**src/rtl/mul_arb_ctrl.sv**
```systemverilog
// Shared 8x8 signed/unsigned multiplier: arbiter + 3-stage pipe (capture, Booth rows + wallace_tree, CPA), 3-cycle latency.
// All stages stall together while rsp_valid_o && !rsp_ready_i; MUL_ARB_RR_EN selects round-robin over fixed priority.

module wallace_tree #(
    parameter int DW = 16,
    parameter int PP = 5
) (
    input  logic [PP*DW-1:0] pp_i,
    output logic [DW-1:0]    sum_o,
    output logic [DW-1:0]    carry_o
);
    logic [DW-1:0] s, c, x, cy;

    // Chain of 3:2 compressors; carries are pre-shifted so the final add is sum_o + carry_o.
    always_comb begin
        s  = pp_i[DW-1:0];
        c  = pp_i[2*DW-1:DW];
        x  = '0;
        cy = '0;
        for (int i = 2; i < PP; i++) begin
            x  = pp_i[i*DW +: DW];
            cy = (s & c) | (s & x) | (c & x);
            s  = s ^ c ^ x;
            c  = {cy[DW-2:0], 1'b0};
        end
        sum_o   = s;
        carry_o = c;
    end
endmodule

module mul_arb_ctrl #(
    parameter int DW   = 8,
    parameter int NREQ = 2,
    parameter int IDW  = (NREQ > 1) ? $clog2(NREQ) : 1
) (
    input  logic                 clk_i,
    input  logic                 rst_i,
    input  logic [NREQ-1:0]      req_valid_i,
    output logic [NREQ-1:0]      req_ready_o,
    input  logic [NREQ*DW-1:0]   req_a_i,
    input  logic [NREQ*DW-1:0]   req_b_i,
    input  logic [NREQ-1:0]      req_signed_i,
    output logic                 rsp_valid_o,
    input  logic                 rsp_ready_i,
    output logic [IDW-1:0]       rsp_id_o,
    output logic [2*DW-1:0]      rsp_prod_o
);
    localparam int PW  = 2 * DW;
    localparam int NPP = 5;

    logic            adv;
    logic            gnt_any;
    logic [NREQ-1:0] gnt;
    logic [IDW-1:0]  gnt_id;
    logic [DW-1:0]   sel_a, sel_b;
    logic            sel_sgn;
    int              base;
    int              idx;

    assign adv = !rsp_valid_o || rsp_ready_i;

`ifdef MUL_ARB_RR_EN
    logic [IDW-1:0] ptr;

    always_ff @(posedge clk_i or posedge rst_i) begin
        if (rst_i) begin
            ptr <= IDW'(NREQ - 1);
        end else if (gnt_any) begin
            ptr <= gnt_id;
        end
    end

    assign base = int'(ptr) + 1;
`else
    assign base = 0;
`endif

    always_comb begin
        gnt     = '0;
        gnt_any = 1'b0;
        gnt_id  = '0;
        sel_a   = '0;
        sel_b   = '0;
        sel_sgn = 1'b0;
        idx     = 0;
        if (adv && !rst_i) begin
            for (int k = 0; k < NREQ; k++) begin
                idx = (base + k) % NREQ;
                if (!gnt_any && req_valid_i[idx]) begin
                    gnt_any  = 1'b1;
                    gnt[idx] = 1'b1;
                    gnt_id   = IDW'(idx);
                    sel_a    = req_a_i[idx*DW +: DW];
                    sel_b    = req_b_i[idx*DW +: DW];
                    sel_sgn  = req_signed_i[idx];
                end
            end
        end
    end

    assign req_ready_o = gnt;

    logic           a_vld, a_sgn;
    logic [DW-1:0]  a_opa, a_opb;
    logic [IDW-1:0] a_id;

    always_ff @(posedge clk_i or posedge rst_i) begin
        if (rst_i) begin
            a_vld <= 1'b0;
            a_sgn <= 1'b0;
            a_opa <= '0;
            a_opb <= '0;
            a_id  <= '0;
        end else if (adv) begin
            a_vld <= gnt_any;
            if (gnt_any) begin
                a_sgn <= sel_sgn;
                a_opa <= sel_a;
                a_opb <= sel_b;
                a_id  <= gnt_id;
            end
        end
    end

    // Radix-4 Booth: b extended to 10 bits (sign or zero) gives exactly 5 digits in {-2..2}.
    logic [PW-1:0]     a_ext, mag, row;
    logic [DW+2:0]     b_ext;
    logic [2:0]        trip;
    logic              b_hi;
    logic [NPP*PW-1:0] pp;

    always_comb begin
        b_hi  = a_sgn & a_opb[DW-1];
        a_ext = a_sgn ? {{DW{a_opa[DW-1]}}, a_opa} : {{DW{1'b0}}, a_opa};
        b_ext = {b_hi, b_hi, a_opb, 1'b0};
        pp    = '0;
        trip  = '0;
        mag   = '0;
        row   = '0;
        for (int i = 0; i < NPP; i++) begin
            trip = b_ext[2*i +: 3];
            case (trip)
                3'b001, 3'b010, 3'b101, 3'b110: mag = a_ext;
                3'b011, 3'b100:                 mag = a_ext << 1;
                default:                        mag = '0;
            endcase
            row = trip[2] ? (~mag + PW'(1)) : mag;
            pp[i*PW +: PW] = row << (2 * i);
        end
    end

    logic [PW-1:0] tree_sum, tree_carry;

    wallace_tree #(.DW(PW), .PP(NPP)) u_tree (
        .pp_i    (pp),
        .sum_o   (tree_sum),
        .carry_o (tree_carry)
    );

    logic           b_vld;
    logic [PW-1:0]  b_sum, b_carry;
    logic [IDW-1:0] b_id;

    always_ff @(posedge clk_i or posedge rst_i) begin
        if (rst_i) begin
            b_vld   <= 1'b0;
            b_sum   <= '0;
            b_carry <= '0;
            b_id    <= '0;
        end else if (adv) begin
            b_vld   <= a_vld;
            b_sum   <= tree_sum;
            b_carry <= tree_carry;
            b_id    <= a_id;
        end
    end

    always_ff @(posedge clk_i or posedge rst_i) begin
        if (rst_i) begin
            rsp_valid_o <= 1'b0;
            rsp_prod_o  <= '0;
            rsp_id_o    <= '0;
        end else if (adv) begin
            rsp_valid_o <= b_vld;
            rsp_prod_o  <= b_sum + b_carry;
            rsp_id_o    <= b_id;
        end
    end
endmodule
```
**config.mk**
```make
export PLATFORM = asap7
export DESIGN_NAME = mul_arb_ctrl
export DESIGN_NICKNAME = d
export VERILOG_FILES = /design/src/rtl/mul_arb_ctrl.sv
export SDC_FILE = /design/constraint.sdc
export NUM_CORES = 1
export LEC_CHECK = 0
export BUFFER_PORTS_ARGS = -buffer_cell BUFx4_ASAP7_75t_R
export CAP_MARGIN = 40
export CORE_MARGIN = 1
export CORE_UTILIZATION = 35
export CORNER = WC
export CTS_CLUSTER_DIAMETER = 30
export DETAILED_ROUTE_END_ITERATION = 10
export PLACE_DENSITY_LB_ADDON = 0.15
export SYNTH_ARGS = -nofsm -noshare
export SYNTH_HDL_FRONTEND = slang
export SYNTH_SLANG_ARGS = --single-unit
```
**constraint.sdc**
```tcl
# times in ps, capacitances in fF
create_clock -name clk_i -period 1180 [get_ports clk_i]
set_input_delay 236 -clock clk_i [delete_from_list [all_inputs] [get_ports clk_i]]
set_output_delay 236 -clock clk_i [all_outputs]
set_load 10 [all_outputs]
```
## Yosys cells after proc, flatten, opt, wreduce, memory -nomap -nowiden

Index checks and enable logic that the tools add are counted.

- Add/sub/neg operators: 6
- Equal/unequal tests: 27
- Muxes and demuxes: 29
- Bitwise logic cells: 27
- Reductions and logical operators: 16

Operator list:

| operator | count |
|---|---|
| 15-bit AND | 9 |
| 16-bit XOR | 6 |
| 15-bit bitwise OR | 6 |
| 8-bit two-way mux | 7 |
| 3-bit == test, second input constant | 12 |
| 16-bit two-way mux | 2 |
| 16-bit case mux with 2 select lines | 1 |
| 14-bit case mux with 2 select lines | 1 |
| 3-bit by 2-bit == test with 1-bit output, second input constant | 8 |
| 12-bit case mux with 2 select lines | 1 |
| 10-bit case mux with 2 select lines | 1 |
| 16-bit by 1-bit adder with 16-bit output, second input constant | 1 |
| 16-bit adder | 1 |
| 16-bit NOT | 1 |
| 8-bit case mux with 2 select lines | 1 |
| 4-bit OR reduction | 4 |
| 14-bit by 1-bit adder with 14-bit output, second input constant | 1 |
| 14-bit two-way mux | 1 |
| 14-bit NOT | 1 |
| 12-bit by 1-bit adder with 12-bit output, second input constant | 1 |
| 3-bit by 1-bit == test with 1-bit output, second input constant | 4 |
| 12-bit two-way mux | 1 |
| 12-bit NOT | 1 |
| 10-bit by 1-bit adder with 10-bit output, second input constant | 1 |
| other kinds (14) | 32 |

- Flip-flop bits (word level): 70
- Input bits: 39
- Output and inout bits: 20
- Logic and storage cells: 117

## Longest topological paths before layout

Gate-level depths: netlist of run 1.

- Word-level depth: 15
- Gate-level depth with buffers: 16
- Mapped depth without buffers: 16

## Cells and area by module

From an unflattened synthesis of run 1, not the netlist that was laid out.

- Cell total of the unflattened synthesis: 827
- Area total of the unflattened synthesis: 102.629 um2

Modules (own cells, without submodules):

| module | instances | cells each | area each (um2) |
|---|---|---|---|
| mul_arb_ctrl | 1 | 665 | 87.553 |
| wallace_tree | 1 | 162 | 15.076 |

## Least setup slack after synthesis of run 1

Ideal clock, no wire load.

- Path type: input to output
- Start point: input port rst_i
- End point: output port req_ready_o[0]
- Data arrival time: 789.2 ps
- Data required time: 944.0 ps
- Path slack: 154.8 ps
- Stages on the path: 4
- Path buffers: 2
- Cell sequence: INVx1 AND3x1 BUFx2 BUFx2

- Cells in the longest elaborated chain, start to end: 3

RTL lines:

| element | line | RTL |
|---|---|---|
| from (decl) | 37 | `input logic rst_i,` |
| 1-bit zero test (no line) | -- |  |
| 1-bit logical AND | 86 | `if (adv && !rst_i) begin` |
| 2-bit two-way mux | 86 |  |
| to (decl) | 39 | `output logic [NREQ-1:0] req_ready_o,` |

Every way passes these cells.

## Worst setup path in the final report of run 1

- Start point: register a_opb[4]
- End point: register b_sum[12]

- Cells in the longest elaborated chain, start to end: 14
- Elaborated cells on any way between the ends: 26

RTL lines:

| element | line | RTL |
|---|---|---|
| from (decl) | 104 | `logic [DW-1:0] a_opa, a_opb;` |
| from (signal assigned) | 119 | `a_opb <= sel_b;` |
| 3-bit by 1-bit == test with 1-bit output, or another cell as far along | 142 | `case (trip)` |
| 4-bit OR reduction / 2-bit OR reduction (equally long branches) | 142 |  |
| 12-bit case mux with 2 select lines * | 142 |  |
| 12-bit NOT | 147 | `row = trip[2] ? (~mag + PW'(1)) : mag;` |
| 12-bit by 1-bit adder with 12-bit output | 147 |  |
| 12-bit two-way mux * | 147 |  |
| 15-bit AND | 22 | `cy = (s & c) \| (s & x) \| (c & x);` |
| 15-bit bitwise OR (2 in a row) | 22 |  |
| 15-bit AND | 22 |  |
| 15-bit bitwise OR (2 in a row) | 22 |  |
| 16-bit XOR * (2 in a row) | 23 | `s = s ^ c ^ x;` |
| named net tree_sum[12] | 152 | `logic [PW-1:0] tree_sum, tree_carry;` |
| to (signal assigned) | 172 | `b_sum <= tree_sum;` |
| to (decl) | 161 | `logic [PW-1:0] b_sum, b_carry;` |

Mark *: on every way through the listed nets, which the timed path passes. The rest lies on a longest branch.
A chain may end at the register's enable or synchronous reset.

==> impl.org, run 1 <==
** Synthesis
- Synthesis inferred 66 register bits.
- Share of async-settable or async-resettable flops after synthesis :: 1.00
- Sequential fraction of the synthesis area :: 0.290
- Sorting the synthesized cells by area gives the leading types as DFFASRHQNx1, FAx1, OA21x2.
- For this run, the number of Yosys warnings is 1.
- Synthesized area :: around 86 um2
- Share of the synthesized area in the top cell type :: 0.290
- After synthesis, the netlist uses 42 different library cells.
- DFFASRHQNx1 takes more of the synthesized area than any other cell.
- Primary FF master, synth :: DFFASRHQNx1
- Cells after synthesis :: 666
- A synthesized cell averages 0.130 um2.

** Floorplan
- Die area :: 314 um2
- For this configuration, the core starts out at a cell density of 0.358.
- Count of boundary I/O pins :: 59
- Area of the placeable core :: 241 um2
- The initialized floorplan defines 57 standard-cell rows.
- The die is roughly 18 um wide.
- Die Ht :: 17.7 um

** Worst setup path
- The worst setup path is of the reg -> reg kind.
- Data arrival time of the worst path :: 976 ps
- For flop-to-flop paths, the worst setup slack is 268 ps.
- Along the worst path, the maximum fanout reaches 19.
- Kind of capture point of the worst setup path :: register
- The worst setup path is launched from a register.
- Required time of the worst setup path :: 1245 ps

** Detailed routing
- Summing over every cut layer, the via total after detailed routing is about 6300.
- Detailed routing placed a total of 134 um of wire on M4.
- The detailed router put a total of 802 um of wire on M2.
- In this run, the number of DRC markers left after iteration 0 of detailed routing was 173.
- Number of detailed-routing iterations run before antenna repair :: 4
- After detailed routing, no signal wire sits above M5.
- Drt wl/cell :: 2.12 um
- M3 wire length :: approximately 910 um
- Wires add up to 1870 um.
- In this run the remaining antenna-violating nets after routing total 0.
- For this run, design rule violations remaining after detail routing come to 0.
- Dividing the detail-routed via count by the number of cells gives between 7 and 8.

** Layout
- Ant diodes :: 0
- Syn-to-layout area delta :: 12.3%
- In the final layout, the share of cells above drive strength 1 is 0.376.
- Most common library cell in the layout ignoring fill and taps :: INVx1
- After the last flow step, the layout net total stands at slightly above 800.
- The top cell types in the final layout, fill and taps aside, are INVx1, BUFx4, DFFASRHQNx1, TIEHIx1, AO21x1.
- Total of fill cells in the finished design :: 1215

** Clock tree
- Library cell used as clock root buffer :: BUFx4
- The clock reaches the later pin of the worst-skew pair after 95 ps.
- TritonCTS clock tree :: built
- Clock slew at reported path FFs :: 38 ps
- Number of clock sinks seen by CTS :: 66
- In this run the number of H-tree levels came out at 3.
- In this run, CTS created clock tree buffers numbering 9.
- Resized Gates After CTS :: 0
- In this run, post-CTS hold repair placed 0 buffers.
- The longest clock path from root to sink contains 2 buffers.
- After clock tree synthesis, the setup repair step added 0 buffers.

** Global route
- Via count of the first global-routing pass :: roughly 5700
- For this run the aggregate overflow at the end of global routing stands at 0.
- Entering global routing, the biggest net connects 68 pins.
- The first global-routing pass estimated between 2000 and 3000 um of wire.
- For this run, the total global-route usage over all layers was measured as 0.0725.

** Power and ir drop
- In this run the power density over the cells is 5280 nW/um2.
- Across the VDD grid, the largest voltage drop is about 1.9 mV.
- Overall power :: 0.000512 W
- Leak pwr :: 919 nW

** STA
- Setup violations remaining at the end of the flow were counted as 0.
- Final Slew Violations :: 0
- Maximum operating frequency :: 1.10 GHz
- Final count of hold timing violations :: 0
- The worst path needs 912 ps of the cycle, external delays included.
- For the final database, setup skew stands at 7.58 ps.
- Of the available clock period, the critical path in the final layout requires 0.773.
- Hold is met by 78.7 ps.
- Adding up every negative setup slack in the final design gives 0 ps.
- Max transition margin :: 0.274
- Setup repair after global routing left no endpoint under its margin.
- For the pin with the worst max-slew slack, the measured transition is 232 ps.

** Job
- Total of max-cap violations :: 0

** Place
- The HPWL after detailed placement is 1410 um.
- Final GP Congestion :: 0.565
- # port buffers :: 58

** Status
- Outcome :: complete, no violations

** Hold path
- In this run the worst hold path is classified as reg -> reg.
## layout make-up
cell class                 count  area [um2]  share of cell area
tap                          114        3.32              0.0343
timing repair buffer          71        6.94              0.0716
clock buffer                   9       0.919             0.00947
sequential                    66        25.0               0.258
clock inverter                 7       0.656             0.00677
inverter                      76        3.40              0.0350
multi-input combinational    470        53.8               0.555
tie                           66        2.89              0.0298
## state kept, by name, indices dropped and copies added (netlist names), 8 cells and up
signal      flops
b_sum          16
rsp_prod_o     16
b_carry        11
a_opa           8
a_opb           8
## critical path, stage by stage (launching register included)
cell and delay [ps]:
DFFASRHQNx1 182, INVx1 107, AO21x1 56, OA22x2 48, OR5x1 93, OA21x2 48
XNOR2x2 46, FAx1 62, INVx1 27, FAx1 101, FAx1 76, AO21x1 36
## power by group
| part | total [W] | internal [W] | switching [W] |
|---|---|---|---|
| registers | 0.000100 | 0.0000801 | 0.0000202 |
| logic | 0.000376 | 0.000185 | 0.000191 |
| clock network | 0.0000351 | 0.0000135 | 0.0000216 |
| total | 0.000512 | 0.000278 | 0.000233 |
## routing by layer
layer | track usage | up-vias
M7 | 0 | -
M6 | 0 | 0
M5 | 0.0118 | 0
M4 | 0.0213 | 27
M3 | 0.140 | 294
M2 | 0.181 | 3605
M1 | - | 2347
## cells in the mapped netlist, drive strengths merged (4+ instances only)
cell type	count
DFFASRHQN	66
OR3	45
XNOR2	27
OAI22	4
AO32	6
INV	76
NAND2	33
AO21	59
FA	29
OA22	7
AND3	23
OA21	50
AND2	28
NOR2	34
OR2	22
MAJ	11
OA211	11
XOR2	17
OAI21	9
AO222	17
AOI21	7
BUF	53
## logic make-up after synthesis
logic type,after synthesis,synth area share
AND/OR/NAND/NOR,198,0.205
AO/OA/AOI/OAI,188,0.251
buffers and inverters,129,0.0868
flip-flops,66,0.290
XOR/XNOR,44,0.0817
adder cells (fa/ha/maj),40,0.0852
other,1,0.000506
## metrics by stage
step | utilization | area [um2] | setup slack, ps | cells
after global routing | 0.402 | 97.0 | 224 | 879
after floorplan | - | 89.2 | 155 | 731
after detailed placement | 0.396 | 95.4 | 273 | 863
after CTS | 0.402 | 97.0 | 265 | 879
after global placement | 0.396 | 95.4 | 299 | 863
final | 0.402 | 97.0 | 268 | 879
## worst paths after layout
path,depth (start not counted),from,to
worst min register to register,1,b_vld$_DFFE_PP0P_,rsp_valid_o$_DFFE_PP0P_
worst max-delay path,11,a_opb[4]$_DFFE_PP0P_,b_sum[12]$_DFFE_PP0P_
worst max register to register,11,a_opb[4]$_DFFE_PP0P_,b_sum[12]$_DFFE_PP0P_
max in group asynchronous,3,rst_i,b_carry[13]$_DFFE_PP0P_
min in group asynchronous,2,rst_i,a_id$_DFFE_PP0P_
worst min-delay path,1,b_vld$_DFFE_PP0P_,rsp_valid_o$_DFFE_PP0P_
No activity file was read; power rests on OpenSTA's default activity.
==> run 2, diff against run 1 <==
==> constraint.sdc (replaced) <==
# times in ps, capacitances in fF
create_clock -name clk_i -period 930 [get_ports clk_i]
set_input_delay 186 -clock clk_i [delete_from_list [all_inputs] [get_ports clk_i]]
set_output_delay 186 -clock clk_i [all_outputs]
set_load 10 [all_outputs]
==> impl.org, run 2 (same netlist as run 1, synthesis figures left out) <==
** Floorplan
- Count of boundary I/O pins :: 59 (unchanged)
- The y dimension of the die came to 17.7 um (unchanged).
- The total die area was 314 um2 (unchanged).
- The chip width came to 17.7 um (unchanged).
- Area of the placeable core :: 241 um2 (unchanged)
- The initial core utilization is 0.358 (unchanged).
- The number of placement rows was 57 (unchanged).

** Global route
- The global-route usage over all layers is 0.0726 (about the same).
- Pin count of the biggest net entering global routing :: 67 (-1.5%)
- Wire length of the first global-routing pass :: 2990 um (+0.40%)
- Total overflow reported by the global router :: 0 (unchanged)
- The number of global-route vias before repair is 5660 (+0.018%).

** Worst setup path
- STA classifies the critical path startpoint as a register.
- The most numerous cell type found on the critical path is FAx1.
- Data arrival time of the worst path :: 914 ps (-62 ps)
- The critical path in this run is classified as reg -> reg.
- The worst-path maximum fanout came to 27 (+8).
- The signal on the critical path passes through BUFx3 > OR2x2 > AO21x1 > OA211x2 > OR5x1 > OA21x2 > XNOR2x2 > FAx1 > INVx1 > FAx1 > FAx1 > AO21x1.
- The required time of the critical path came to 996 ps (-249 ps).
- For this design, the slowest cell found on the critical path is DFFASRHQNx1.
- The delay of the slowest cell on the worst path was 117 ps (-64 ps).
- Kind of capture point of the worst setup path :: register

** Clock tree
- The TritonCTS buffer count was 9 (unchanged).
- The number of instances resized during post-cts repair is 0 (unchanged).
- Maximum buffer depth of the clock tree :: 2 (unchanged)
- The clock latency of the later-clocked register in the worst-skew pair is 94 ps (about the same).
- The number of clock sinks seen by CTS is 66 (unchanged).
- Clock slew at reported path FFs :: 36 ps (-2 ps)
- Post CTS Setup Buffer Count :: 0 (unchanged)
- Number of hold buffers added after CTS :: 0 (unchanged)
- The cell sitting at the root of the clock tree is a BUFx4.
- Number of H-tree levels :: 3 (unchanged)
- TritonCTS built the clock tree.

** STA
- Setup ws final :: 81.5 ps (-187 ps)
- The final-report setup violation count is 0 (unchanged).
- The number of max-slew violations in the final report came to 0 (unchanged).
- Sum of negative setup slack :: 0 ps (unchanged)
- Worst clock skew :: 6.43 ps (-1.15 ps)
- The ratio of final minimum period to clock period was 0.912 (+0.140).
- The peak clock frequency supported by timing came to 1.18 GHz (+7.5%).
- Unrepaired setup endpoints after global routing :: no
- Max transition margin :: 0.366 (+0.0918)
- The final count of hold timing violations is 0 (unchanged).
- The time the final worst path needs with I/O delays and setup came to 848 ps (-63.4 ps).
- The actual transition at the worst max-transition pin was 203 ps (-29.4 ps).

** Job
- The max-cap check violation count came to 0 (unchanged).

** Detailed routing
- The number of DRC markers in iteration 0 is 165 (-4.6%).
- Total Routed Length :: 1870 um (+0.32%)
- DRC :: 0 (unchanged)
- Count of antenna-violating nets left after detailed routing :: 0 (unchanged)
- The detailed-route via count came to 6282 (+0.14%).
- The total iterations of the first detailed-routing run is 4 (unchanged).
- The routed wirelength normalized by instance count came to 2.11 um (-0.81%).
- Mean number of vias per cell :: 7.07 (-0.98%)

** Power and ir drop
- The part of the total power dissipated in combinational logic is 0.738 (+0.003).
- Internal power :: 0.000360 W (+29%)
- The fraction of power consumed by the clock network came to 0.073 (+0.004).
- Leak pwr :: 933 nW (+1.4%)
- The total power density per cell area is 6680 nW/um2 (+27%).
- The net switching power came to 0.000293 W (+26%).
- Register share of total power :: 0.189 (-0.007)
- The maximum VDD drop was 2.05 mV (+11%).
- The switching part of the total power came to 0.448 (-0.00667).

** Layout
- The area growth from synthesis to layout is 13.2%.
- The sequential standard cell area came to 25.0 um2 (unchanged).
- The number of filler instances in the final layout came to 1223 (+0.66%).
- The total area of multi-input combinational cells came to 53.8 um2 (unchanged).
- Ant diodes :: 0 (unchanged)
- Leaving out fill and tap cells, the most frequent cell in the layout is INVx1.
- Commonest non-fill, non-tap cells in the layout :: INVx1, BUFx4, DFFASRHQNx1, TIEHIx1, AO21x1
- NumNets Final :: 838 (+1.2%)
- Proportion of layout cells with a drive suffix above 1 :: 0.385 (+0.00805)
- In the final layout, the registers with the most flip-flops are b_sum: 16 flops, rsp_prod_o: 16 flops, b_carry: 11 flops.

** Status
- Outcome :: complete, no violations

** Place
- Final GP Congestion :: 0.554 (-2.0%)
- The count of port buffers added during placement came to 58 (unchanged).
- The half-perimeter wire length of the detailed placement result is 1430 um (+1.5%).
- Worst slack at placement :: 85.9 ps (-187 ps)

** Hold path
- The worst hold path belongs to the class reg -> reg.
==> run 2: critical path, delay by kind of cell, from the launching register on <==
kind,cells,cell delay (ps)
compound gates,4,176
xor+xnor,1,48
fa+ha+maj,3,238
buf+inv,2,105
flops,1,117
simple gates,2,130
==> run 2: worst paths after layout <==
check | endpoint | depth (start not counted) | slack (ps) | from
worst max register to register | b_sum[12]$_DFFE_PP0P_ | 12 | 82 | a_opb[3]$_DFFE_PP0P_
min in group asynchronous | a_vld$_DFFE_PP0P_ | 2 | 147 | rst_i
worst max-delay path | b_sum[12]$_DFFE_PP0P_ | 12 | 82 | a_opb[3]$_DFFE_PP0P_
worst min-delay path | rsp_valid_o$_DFFE_PP0P_ | 1 | 79 | b_vld$_DFFE_PP0P_
worst min register to register | rsp_valid_o$_DFFE_PP0P_ | 1 | 79 | b_vld$_DFFE_PP0P_
max in group asynchronous | b_sum[5]$_DFFE_PP0P_ | 3 | 594 | rst_i
==> run 2: per-layer routing <==
metal,vias up,global-route usage,wire [um]
M6,0,0,0
M4,29,0.0212,135
M2,3557,0.186,828
M1,2367,-,-
M5,0,0.0102,22
M3,329,0.138,887
M7,-,0,0
==> run 2: metrics by stage <==
step                instances  utilization  hold slack (ps)  total power [W]  cell area (um2)
floorplan                 731            -             77.1         0.000558             89.2
global placement          873        0.399             79.2         0.000606             96.1
detailed placement        873        0.399             79.8         0.000610             96.1
CTS                       889        0.406             79.7         0.000657             97.8
global route              889        0.406             81.2         0.000684             97.8
finish                    889        0.406             79.0         0.000653             97.8
==> run 2: power by group through the flow <==
stage          Sequential [W]  Clock (W)  Combinational, W
3_5_place_dp         0.000126          0          0.000484
3_3_place_gp         0.000125          0          0.000480
6_report             0.000124  0.0000476          0.000482
4_1_cts              0.000124  0.0000491          0.000484
2_1_floorplan        0.000119          0          0.000439
5_1_grt              0.000126  0.0000514          0.000507
==> run 2: cell type report <==
cell class              count  area share
multi-input cells         470       0.550
flip-flops and latches     66       0.256
repair buffers             81      0.0783
inverters                  76      0.0347
well taps                 114      0.0340
tie cells                  66      0.0295
clock buffers              13      0.0148
clock inverters             3     0.00268
==> run 3, diff against run 2 <==
--- a/config.mk
+++ b/config.mk
@@ -8,7 +8,7 @@
 export BUFFER_PORTS_ARGS = -buffer_cell BUFx4_ASAP7_75t_R
 export CAP_MARGIN = 40
 export CORE_MARGIN = 1
-export CORE_UTILIZATION = 35
+export CORE_UTILIZATION = 40
 export CORNER = WC
 export CTS_CLUSTER_DIAMETER = 30
 export DETAILED_ROUTE_END_ITERATION = 10
==> impl.org, run 3 (same netlist as run 1, synthesis figures left out) <==
** STA
- The actual transition at the worst max-transition pin was 207 ps (+3.75 ps).
- The final-report setup violation count is 0 (unchanged).
- Unrepaired setup endpoints after global routing :: no
- Maximum operating frequency :: 1.19 GHz (+1.3%)
- Sum of negative setup slack :: 0 ps (unchanged)
- The clock tree skew after final layout was 7.62 ps (+1.19 ps).
- Post-route fraction of the period consumed by the critical path :: 0.900 (-0.0120)
- The number of max-slew violations in the final report came to 0 (unchanged).
- The final count of hold timing violations came to 0 (unchanged).
- The headroom to the max-slew limit came to 0.354 (-0.0117).
- The time the final worst path needs with I/O delays and setup came to 837 ps (-11.1 ps).

** Worst setup path
- Among all stages on the critical path, the largest delay is contributed by DFFASRHQNx1.
- Cell mode on critical path :: FAx1
- The delay of the slowest cell on the worst path was 143 ps (+25 ps).
- The worst setup path is launched from a register.
- Kind of capture point of the worst setup path :: register
- The required time of the critical path came to 995 ps (about the same).
- Tracing the worst setup path back leads to its startpoint at a_opb[3]$_DFFE_PP0P_.
- Minimum setup slack among reg-to-reg paths :: 93 ps (+11 ps)
- Data arrival time of the worst path :: 902 ps (-12 ps)
- The endpoint identified for the worst register-to-register timing path is b_sum[10]$_DFFE_PP0P_.
- Start of the worst register-to-register path :: a_opb[3]$_DFFE_PP0P_
- Maximum fanout along the worst path :: 17 (-37%)
- The worst reg2reg path depth was 12 (unchanged).
- Walking the worst path, the cells encountered are BUFx2 > NAND2x1 > AO32x1 > OR5x1 > NAND2x1 > XNOR2x2 > FAx1 > INVx1 > FAx1 > INVx1 > FAx1 > AO21x1.
- Critical path start-end classification :: reg -> reg

** Power and ir drop
- The net switching power was 0.000293 W (+0.22%).
- Logic pwr share :: 0.733 (-0.005)
- The switching part of the total power is 0.447 (-0.000555).
- Share of power burned in the clock network :: 0.078 (+0.005)
- The maximum VDD drop was 2.15 mV (+4.8%).
- The sequential share of power is 0.189 (about the same).
- The total power density per cell area was 6690 nW/um2 (+0.11%).
- Internal power :: 0.000362 W (+0.45%)
- Leak pwr :: 936 nW (+0.41%)
- The sum of internal, switching and leakage power is 0.000656 W (+0.35%).

** Detailed routing
- The DRC violation count after routing is 0 (unchanged).
- Via count :: 6232 (-0.80%)
- The length of routed M4 wiring was 137 um (+1.5%).
- Drt first-iter violations :: 206 (+25%)
- M2 WL :: 759 um (-8.3%)
- The routed wire length on M3 was 873 um (-1.6%).
- The count of nets left with antenna violations after detail routing is 0 (unchanged).
- Highest routed metal layer :: M5
- The total iterations of the first detailed-routing run was 4 (unchanged).
- The routed wirelength normalized by instance count is 2.04 um (-3.3%).
- Mean number of vias per cell :: 7.05 (-0.23%)
- The total wire length came to 1800 um (-3.8%).

** Clock tree
- The number of instances resized during post-cts repair was 0 (unchanged).
- Number of H-tree levels :: 3 (unchanged)
- The number of buffers inserted by post-CTS setup repair was 0 (unchanged).
- TritonCTS clock tree :: built
- The tree is rooted in a BUFx4.
- Number of hold buffers added after CTS :: 0 (unchanged)
- The number of clock sinks seen by CTS came to 66 (unchanged).
- Maximum buffer depth of the clock tree :: 2 (unchanged)
- Clock latency reported for the late side of the worst-skew pair :: 95 ps (about the same)
- The TritonCTS buffer count is 9 (unchanged).
- Clock slew at reported path FFs :: 40 ps (+4 ps)

** Floorplan
- The core footprint is 213 um2 (-11%).
- Placement row count :: 54 (-5.3%)
- DIE WIDTH :: 16.7 um (-5.7%)
- Initial core utilization :: 0.405 (+0.0464)
- The y dimension of the die was 16.7 um (-5.7%).
- The total die area is 279 um2 (-11%).
- The I/O pin count was 59 (unchanged).

** Global route
- Global-route total usage across every layer :: 0.0798 (+0.00722)
- The global-route wire length before repair came to 2920 um (-2.5%).
- Via count of the first global-routing pass :: 5733 (+1.3%)
- The largest net degree at the start of global routing is 48 (-28%).
- The sum of overflow across all layers after global routing was 0 (unchanged).

** Layout
- NumNets Final :: 839 (+0.12%)
- The number of filler instances in the final layout was 1119 (-8.5%).
- The final standard cell count with taps included and fillers excluded is 884 (-0.56%).
- Commonest non-fill, non-tap cells in the layout :: INVx1, BUFx4, DFFASRHQNx1, TIEHIx1, AO21x1
- The final standard cell utilization of the core came to 0.460 (+0.0537).
- Largest registers :: b_sum: 16 flops, rsp_prod_o: 16 flops, b_carry: 11 flops
- Ant diodes :: 0 (unchanged)
- The area growth from synthesis to layout is 13.5%.
- Leaving out fill and tap cells, the most frequent cell in the layout is INVx1.
- The fraction of layout instances using a drive strength above 1 came to 0.385 (+0.000793).

** Hold path
- The worst hold path terminates at rsp_valid_o$_DFFE_PP0P_.
- Path class of the lowest-slack min-delay path :: reg -> reg
- Worst min-delay path startpoint :: b_vld$_DFFE_PP0P_
- Hold Crit Depth :: 1 (unchanged)

** Place
- The half-perimeter wire length of the detailed placement result was 1420 um (-0.80%).
- DP Cell Count :: 868 (-0.57%)
- # port buffers :: 58 (unchanged)
- The weighted congestion at the end of routability-driven global placement is 0.563 (+1.7%).

** Job
- The max-cap check violation count came to 0 (unchanged).

** Status
- Outcome :: complete, no violations
[run 3: cell types whose count changed in the layout (fill, tap and decap cells not counted)]
cell	previous run	this run
INVx6	1	0
INVx3	4	2
BUFx3	1	0
CKINVDCx5p33	0	1
BUFx8	1	2
INVx4	0	3
[run 3: cell type report]
cell class / count / area [um2] / area share
Tie cell: 66 / 2.89 / 0.0294
Multi-Input combinational cell: 470 / 53.8 / 0.549
Sequential cell: 66 / 25.0 / 0.255
Timing Repair Buffer: 82 / 7.71 / 0.0787
Inverter: 76 / 3.40 / 0.0346
Tap cell: 108 / 3.15 / 0.0321
Clock buffer: 12 / 1.47 / 0.0150
Clock inverter: 4 / 0.583 / 0.00595
[run 3: critical path, delay by kind of cell (launching register included)]
family | cells | cell delay (ps)
xor gates and xnor gates | 1 | 64
buffers and inverters | 3 | 152
AOI/OAI and AO/OA | 2 | 96
and+or+nand+nor | 3 | 146
adders and majority gates | 3 | 206
DFF | 1 | 143
[run 3: how the worst max path moves through the flow]
stage                                        to  slack (ps)  depth (start not counted)
after global placement    b_sum[10]$_DFFE_PP0P_         111                         12
after detailed placement  b_sum[10]$_DFFE_PP0P_         101                         12
after CTS                 b_sum[10]$_DFFE_PP0P_          96                         12
final                     b_sum[10]$_DFFE_PP0P_          93                         12
after floorplan                  req_ready_o[0]           5                          4
after global routing      b_sum[10]$_DFFE_PP0P_          53                         12
[run 3: metal layers]
| metal | up-vias | global-route usage |
|---|---|---|
| M5 | 0 | 0.0140 |
| M6 | 0 | 0 |
| M4 | 29 | 0.0229 |
| M3 | 298 | 0.157 |
| M1 | 2372 | - |
| M2 | 3533 | 0.196 |
| M7 | - | 0 |
[run 3: power by group through the flow]
stage	combinational, W	sequential [W]	clock, W
2_1_floorplan	0.000439	0.000119	0
3_3_place_gp	0.000480	0.000125	0
3_5_place_dp	0.000483	0.000126	0
4_1_cts	0.000483	0.000124	0.0000524
5_1_grt	0.000505	0.000126	0.0000544
6_report	0.000481	0.000124	0.0000512
[run 3: per-stage QoR]
stage	cell area (um2)	setup slack, ps	hold WS (ps)
floorplan	89.2	4.84	77.1
CTS	98.1	96.0	78.7
detailed placement	96.0	101	79.2
global route	98.1	52.9	79.6
global placement	96.0	111	79.1
finish	98.1	92.6	78.3
